**config.mk**
```make
export PLATFORM = asap7
export DESIGN_NAME = lm70_frame_reader
export DESIGN_NICKNAME = d
export VERILOG_FILES = /design/src/rtl/lm70_frame_reader.sv
export SDC_FILE = /design/constraint.sdc
export NUM_CORES = 1
export LEC_CHECK = 0
export BUFFER_PORTS_ARGS = -buffer_cell BUFx2_ASAP7_75t_R
export CAP_MARGIN = 20
export CORE_UTILIZATION = 31
export CORNER = WC
export DETAILED_ROUTE_END_ITERATION = 6
export GPL_ROUTABILITY_DRIVEN = 0
export HOLD_SLACK_MARGIN = 3.0
export PLACE_DENSITY = 0.47
export SYNTH_ARGS = -nofsm -noshare
export SYNTH_HDL_FRONTEND = slang
export SYNTH_SLANG_ARGS = --single-unit
```
**constraint.sdc**
```tcl
# times in ps, capacitances in fF
create_clock -name clk -period 1210 [get_ports clk]
set_clock_uncertainty 10 [all_clocks]
set_input_delay 302.5 -clock clk [delete_from_list [all_inputs] [get_ports clk]]
set_output_delay 302.5 -clock clk [all_outputs]
set_load 3 [all_outputs]
```
**src/rtl/lm70_frame_reader.sv**
```systemverilog
// lm70_frame_reader
//   SPI master for the LM70 temperature sensor. Runs one complete read frame:
//   cs_n low, FRAME_BITS sck pulses, cs_n high. It captures the TEMP_BITS-wide
//   two's-complement temperature field, MSB first, from the top of the frame.
//   The result is presented as a held sample with a one-cycle valid strobe.
//
// Ports
//   clk          system clock
//   rst_n        asynchronous active-low reset
//   start        request one frame (ignored while busy)
//   miso         sensor SI/O data; sampled on the edge that raises sck
//   cs_n         sensor chip select, active low
//   sck          SPI clock, idles low
//   busy         high from frame start until sample_valid pulses
//   sample_valid one-cycle strobe; temp_raw/temp_deg just updated
//   temp_raw     signed raw field, LSB = 0.25 degC
//   temp_deg     signed integer degC, floor(temp_raw / 4)
module lm70_frame_reader #(
  parameter int CLK_DIV    = 2,
  parameter int FRAME_BITS = 16,
  parameter int TEMP_BITS  = 11,
  parameter int AUTO       = 1,
  parameter int INTERVAL   = 1024
) (
  input  logic                        clk,
  input  logic                        rst_n,
  input  logic                        start,
  input  logic                        miso,
  output logic                        cs_n,
  output logic                        sck,
  output logic                        busy,
  output logic                        sample_valid,
  output logic signed [TEMP_BITS-1:0] temp_raw,
  output logic signed [8:0]           temp_deg
);

  // The divider covers one sck half-period in SETUP/SHIFT and the longer
  // closing gap in HOLD (2*CLK_DIV-1 cycles). With the single DONE cycle, this
  // puts the cs_n rise at t0 + CLK_DIV*(2*FRAME_BITS+2).
  localparam int DW = $clog2(2 * CLK_DIV);
  localparam int BW = $clog2(FRAME_BITS);
  localparam int IW = $clog2(INTERVAL);

  localparam logic [DW-1:0] HALF_END = DW'(CLK_DIV - 1);
  localparam logic [DW-1:0] HOLD_END = DW'(2 * CLK_DIV - 2);
  localparam logic [BW-1:0] LAST_BIT = BW'(FRAME_BITS - 1);
  localparam logic [IW-1:0] IV_END   = IW'(INTERVAL - 1);

  typedef enum logic [2:0] {IDLE, SETUP, SHIFT, HOLD, DONE} state_t;

  state_t                       state;
  logic [DW-1:0]                div;
  logic [BW-1:0]                bit_cnt;
  logic [FRAME_BITS-1:0]        shreg;
  logic [IW-1:0]                iv_cnt;
  logic                         expire;
  logic                         go;
  logic signed [TEMP_BITS-1:0]  field;
  logic signed [TEMP_BITS-1:0]  field_q;

  assign expire  = (iv_cnt == IV_END);
  assign go      = start || ((AUTO != 0) && expire);
  assign field   = shreg[FRAME_BITS-1 -: TEMP_BITS];
  assign field_q = field >>> 2;

  always_ff @(posedge clk or negedge rst_n) begin
    if (!rst_n) begin
      state        <= IDLE;
      div          <= '0;
      bit_cnt      <= '0;
      shreg        <= '0;
      iv_cnt       <= '0;
      cs_n         <= 1'b1;
      sck          <= 1'b0;
      busy         <= 1'b0;
      sample_valid <= 1'b0;
      temp_raw     <= '0;
      temp_deg     <= '0;
    end else begin
      sample_valid <= 1'b0;

      // The interval counter restarts at every frame start. An expiry that
      // lands outside IDLE is simply lost; the counter still wraps.
      if (AUTO != 0) begin
        if (expire || (state == IDLE && go)) iv_cnt <= '0;
        else                                 iv_cnt <= iv_cnt + 1'b1;
      end

      case (state)
        IDLE: begin
          if (go) begin
            state   <= SETUP;
            cs_n    <= 1'b0;
            busy    <= 1'b1;
            div     <= '0;
            bit_cnt <= '0;
            shreg   <= '0;
          end
        end
        SETUP: begin
          // The end of setup is the first rising sck edge.
          if (div == HALF_END) begin
            div   <= '0;
            sck   <= 1'b1;
            shreg <= {shreg[FRAME_BITS-2:0], miso};
            state <= SHIFT;
          end else begin
            div <= div + 1'b1;
          end
        end
        SHIFT: begin
          if (div == HALF_END) begin
            div <= '0;
            if (!sck) begin
              sck   <= 1'b1;
              shreg <= {shreg[FRAME_BITS-2:0], miso};
            end else begin
              sck <= 1'b0;
              if (bit_cnt == LAST_BIT) state   <= HOLD;
              else                     bit_cnt <= bit_cnt + 1'b1;
            end
          end else begin
            div <= div + 1'b1;
          end
        end
        HOLD: begin
          if (div == HOLD_END) begin
            div   <= '0;
            state <= DONE;
          end else begin
            div <= div + 1'b1;
          end
        end
        DONE: begin
          // Frame closes here. IDLE can start the next frame on the following
          // edge, so cs_n stays high for one cycle between back-to-back frames.
          state        <= IDLE;
          cs_n         <= 1'b1;
          busy         <= 1'b0;
          sample_valid <= 1'b1;
          temp_raw     <= field;
          temp_deg     <= 9'(field_q);
        end
        default: state <= IDLE;
      endcase
    end
  end

endmodule

```
==> metrics.txt, run 1 <==
status=completed; PD cells=4020 nW/um^2; r2r setup slk=between 500 and 600 ps; Synth top area share=0.549; drt total wl=567 um; Slew Limit Fails=0; post-DR vias/cell=5.83; largest net degree at the start of global routing=28; count of cell types in the netlist=30; hpwl dp=389 um; first-pass GRT wire length=956 um; crit-path max FO=16; clock buffer depth=2; layout cell share with drive strength beyond 1=0.246; worst min path class=flip-flop to flip-flop; pin slew with the least headroom to its limit=266 ps; mean post-synth cell area=between 0.15 and 0.2 sq um; cell total after placement=approximately 350; RSZ-0062 raised after global routing=no; Hold Violations, Final=0; post_cts resized=0; critical path capture point type=flip-flop; Starting Density=0.321; clock buffer count from CTS=5; setup TNS=0 ps; final period utilization=0.526; CTS Hold Bufs=0; DR pass1 iterations=2; I/O Buffers=27; die height=12.6 um; P&R area growth vs syn=15.9%; Root Driver=BUFx2; vias in the first global route=1990; fillers=560; # diodes=0; M3 routed WL=~270 um; remaining antenna violation count=0; # IOs=28; GRT Overall Usage=0.0454; Fmax achieved=roughly 1.6 GHz; reg2reg path depth=6; register area share after synthesis=0.549; M4 Routed Length=21 um; DRC viols=0; YS warnings=1; Core Area=107 sq um; max-cap viol count=0; Reg clk slew, reported paths=71 ps; FF+latch area=~19 sq um; first-iteration detailed-routing DRC count=45; die area=158 sq um; clk sink count=50; cell taking the most area after synthesis=DFFASRHQNx1; crit path DAT=703 ps; Critical Path RT=1277 ps; RR Startpoint=iv_cnt[0]; Fin Hold WS=~70 ps; post-route insts no fill=361; Slew headroom=0.170; Crit Path Class=flip-flop to flip-flop; # setup viols final=0; crit path from=iv_cnt[0]; row cnt=38; M2 wire length=260 um; Cells after Synth=216; Post CTS Setup Buffer Count=0; later-pin clock latency in the skew report=87 ps; Worst IR Drop VDD=1.06 mV; total congestion overflow=0; drt wl/cell=around 1.6 um; uppermost layer routed=M5; vias=2103; CTS tree=built; reg2reg end=shreg[13]; Yosys reg bits=50; Die W=between 10 and 15 um; Multi-input gate area=12.6 sq um; startpoint type of the worst setup path=flip-flop; H-tree depth=2; CP Capture Point=shreg[13]; Synth Cell Area=34.5 sq um; Synth area leaders=DFFASRHQNx1 (55%), OAI22x1 (6.8%), NAND2x1 (5.8%); minimum clock period=roughly 640 ps; nets@finish=around 290; Leak=0.330 uW
-- final cells by class --
class	count	share of cell area
tie cells	50	0.0547
multi-input cells	119	0.316
inverters	28	0.0306
clock inverters	1	0.00182
clock buffers	7	0.0128
flip-flops and latches	50	0.474
repair buffers	30	0.0547
well taps	76	0.0554
-- per-layer routing --
layer	vias to the layer above	GRT usage
M6	0	0
M7	-	0
M1	806	-
M4	21	0.0126
M5	0	0.0164
M3	72	0.0837
M2	1204	0.111
-- sequential cells by signal (all words and copies together) (netlist names) --
signal,cells
shreg,16
temp_raw,11
iv_cnt,10
bit_cnt,4
state,3
div,2
busy,1
cs_n,1
sample_valid,1
sck,1
-- worst min path at each step --
stage,from,endpoint,slack [ps],depth (start not counted)
2_1_floorplan,shreg[15],shreg[15],73,1
3_3_place_gp,shreg[1],shreg[2],78,1
3_5_place_dp,shreg[1],shreg[2],78,1
4_1_cts,shreg[4],shreg[5],68,1
5_1_grt,shreg[4],shreg[5],71,1
6_report,shreg[4],shreg[5],70,1
-- synthesized netlist by cell type --
| master | instances |
|---|---|
| BUFx4f | 1 |
| INVx1 | 28 |
| BUFx4 | 1 |
| OAI21x1 | 5 |
| BUFx2 | 14 |
| OA211x2 | 1 |
| OR2x2 | 3 |
| NOR2x1 | 3 |
| DFFASRHQNx1 | 50 |
| AOI22x1 | 1 |
| AO22x1 | 1 |
| OR3x1 | 4 |
| OR4x1 | 1 |
| AND4x1 | 3 |
| OA21x2 | 14 |
| OR5x2 | 2 |
| XOR2x2 | 4 |
| AO21x2 | 1 |
| AO21x1 | 8 |
| NAND3x1 | 1 |
| TIEHIx1 | 1 |
| BUFx12f | 1 |
| OAI22x1 | 16 |
| AO32x1 | 2 |
| AND5x1 | 2 |
| AO221x1 | 3 |
| AND2x2 | 7 |
| BUFx6f | 1 |
| NAND2x1 | 23 |
| AND3x1 | 14 |
-- stage by stage --
stage | worst slack, ps | util | cell area [sq um] | power [uW]
floorplan | 683 | - | 36.7 | 137
global placement | 567 | 0.367 | 39.4 | 146
detailed placement | 563 | 0.367 | 39.4 | 146
CTS | 573 | 0.372 | 40.0 | 162
global route | 548 | 0.372 | 40.0 | 168
finish | 573 | 0.372 | 40.0 | 161
-- logic make-up (layout without fill, tap and decap cells) --
logic type / count (synthesis) / after routing / share of synthesized area
buf+inv: 46 / 66 / 0.0832
other cells: 1 / 50 / 0.00127
compound gates: 52 / 52 / 0.180
xor+xnor: 4 / 4 / 0.0186
flops: 50 / 50 / 0.549
simple gates: 63 / 63 / 0.168
-- cells in the final DEF, fill, tap and decap left out, drive strengths merged --
master	count
AND2	7
AND3	14
AND4	3
AND5	2
AO21	9
AO22	1
AO221	3
AO32	2
AOI22	1
BUF	37
DFFASRHQN	50
INV	29
NAND2	23
NAND3	1
NOR2	3
OA21	14
OA211	1
OAI21	5
OAI22	16
OR2	3
OR3	4
OR4	1
OR5	2
TIEHI	50
XOR2	4
-- critical path, stage by stage (launching register included) --
cell	delay (ps)
DFFASRHQNx1	130
OR5x2	109
OR5x2	105
OAI21x1	82
AND3x1	55
BUFx2	90
OAI22x1	38
-- report_power, final --
| part | internal (uW) | switching, uW | total, uW |
|---|---|---|---|
| logic | 35.1 | 45.0 | 80.4 |
| clock network | 4.88 | 11.9 | 16.8 |
| registers | 50.7 | 12.8 | 63.6 |
| total | 90.7 | 69.8 | 161 |
Note: power is estimated with default switching activity, not from simulation.
==> inputs of run 2 (changes only) <==
- PLACE_DENSITY: 0.47 -> 0.49
- clock period: 1210 -> 540 ps (I/O delays scaled with it)
==> run 2 against run 1 <==
Register-to-register slack worse by 540 ps. First-iteration DRC count stayed put. Utilization is 0.61 points higher. Global-route usage is 0.10 points lower. Non-clock buffer count is 6 higher. Flip-flop and latch count stayed put.
==> metrics.txt, run 2 (synthesis gave the netlist of run 1 again) <==
Core Area=107 sq um; critical path capture point type=flip-flop; PD cells=9050 nW/um^2; fillers=566; Root Driver=BUFx2; post_cts resized=0; clock buffer count from CTS=5; die height=12.6 um; Starting Density=0.321; drt wl/cell=1.49 um; row cnt=38; layout cell share with drive strength beyond 1=0.261; Final Core Density=0.378; minimum clock period=507 ps; DRC viols=0; # setup viols final=0; Slew headroom=0.174; crit path DAT=557 ps; setup ws final=33.2 ps; clk sink count=50; drt total wl=~550 um; total congestion overflow=0; cell mode on critical path=OR5x2; hold path depth=3; crit-path max FO=11; # diodes=0; H-tree depth=2; r2r setup slk=33 ps; I/O Buffers=27; startpoint type of the worst setup path=flip-flop; nets@finish=294; setup TNS=0 ps; die area=158 sq um; registers with the most flip-flops=shreg x16, temp_raw x11, iv_cnt x10; max-cap viol count=0; Reg clk slew, reported paths=71 ps; reg2reg path depth=6; CP max stage delay=119 ps; crit path cell chain=OR5x2 -> OR5x2 -> OAI21x1 -> BUFx3 -> AND5x1 -> AO21x1; commonest cells after routing, fill and taps aside=DFFASRHQNx1 (50), TIEHIx1 (50), BUFx2 (37); Crit Path Class=flip-flop to flip-flop; vias in the first global route=2023; vias=between 2000 and 2500; post-DR vias/cell=approximately 5.8; Die W=12.6 um; first-iteration detailed-routing DRC count=between 40 and 50; CTS tree=built; Largest Register=shreg; DR pass1 iterations=3; FF+latch area=19.0 sq um; Hold Violations, Final=0; pin slew with the least headroom to its limit=264 ps; final period utilization=0.938; Critical Path RT=590 ps; dpl ws=about 42 ps; max FFs per register=16; later-pin clock latency in the skew report=around 88 ps; Slew Limit Fails=0; RSZ-0062 raised after global routing=no; remaining antenna violation count=0; Leak=0.343 uW; GRT Overall Usage=0.0444; P&R area growth vs syn=17.8%; # IOs=28; hpwl dp=between 400 and 500 um; CTS Hold Bufs=0; Worst IR Drop VDD=around 2.3 mV; status=completed; largest net degree at the start of global routing=27; Multi-input gate area=12.6 sq um; slowest CP cell=DFFASRHQNx1; clock buffer depth=2; first-pass GRT wire length=approximately 930 um; worst min path class=input pin to flip-flop; Fmax achieved=1.97 GHz; Post CTS Setup Buffer Count=0
## run 2: cell count changes in the layout (fill, tap and decap cells not counted)
cell   change
INVx3      -1
INVx5      +2
BUFx8      +1
BUFx3      +4
## run 2: cell type report
cell class,count,share of cell area
inverters,28,0.0301
repair buffers,36,0.0660
clock inverters,2,0.00502
tie cells,50,0.0538
well taps,76,0.0545
flip-flops and latches,50,0.466
multi-input cells,119,0.311
clock buffers,6,0.0133
## run 2: metrics by stage
step           total power [uW]  hold WS (ps)  std cells  area, sq um
2_1_floorplan               307          73.1        265         36.7
3_3_place_gp                330          77.6        359         39.9
3_5_place_dp                330          77.8        359         39.9
4_1_cts                     372          47.2        367         40.6
5_1_grt                     386          40.9        367         40.6
6_report                    368          49.3        367         40.6
## run 2: power by group
part / internal, uW / total (uW) / switching [uW]
Clock: 14.6 / 42.4 / 27.9
Sequential: 114 / 139 / 25.5
Combinational: 81.6 / 186 / 104
Total: 210 / 368 / 158
## run 2: critical path, delay by kind of cell, from the launching register on
family / cells / cell delay (ps)
and+or+nand+nor: 3 / 250
buffers and inverters: 1 / 50
DFF: 1 / 119
AOI/OAI and AO/OA: 2 / 52
## run 2: per-layer routing
layer  vias to the layer above  wire (um)  global-route usage
M7                           -          0                   0
M6                           0          0                   0
M5                           0         21              0.0171
M4                          26         28              0.0131
M3                          76        270              0.0874
M2                        1211        228              0.0998
M1                         818          -                   -
## run 2: worst paths after layout
check | startpoint | end
setup / recovery | iv_cnt[2] | div[0]
hold / removal | miso | shreg[0]
setup reg to reg | iv_cnt[2] | div[0]
hold reg to reg | shreg[2] | shreg[3]
max in group asynchronous | rst_n | div[1]
min in group asynchronous | rst_n | temp_raw[8]
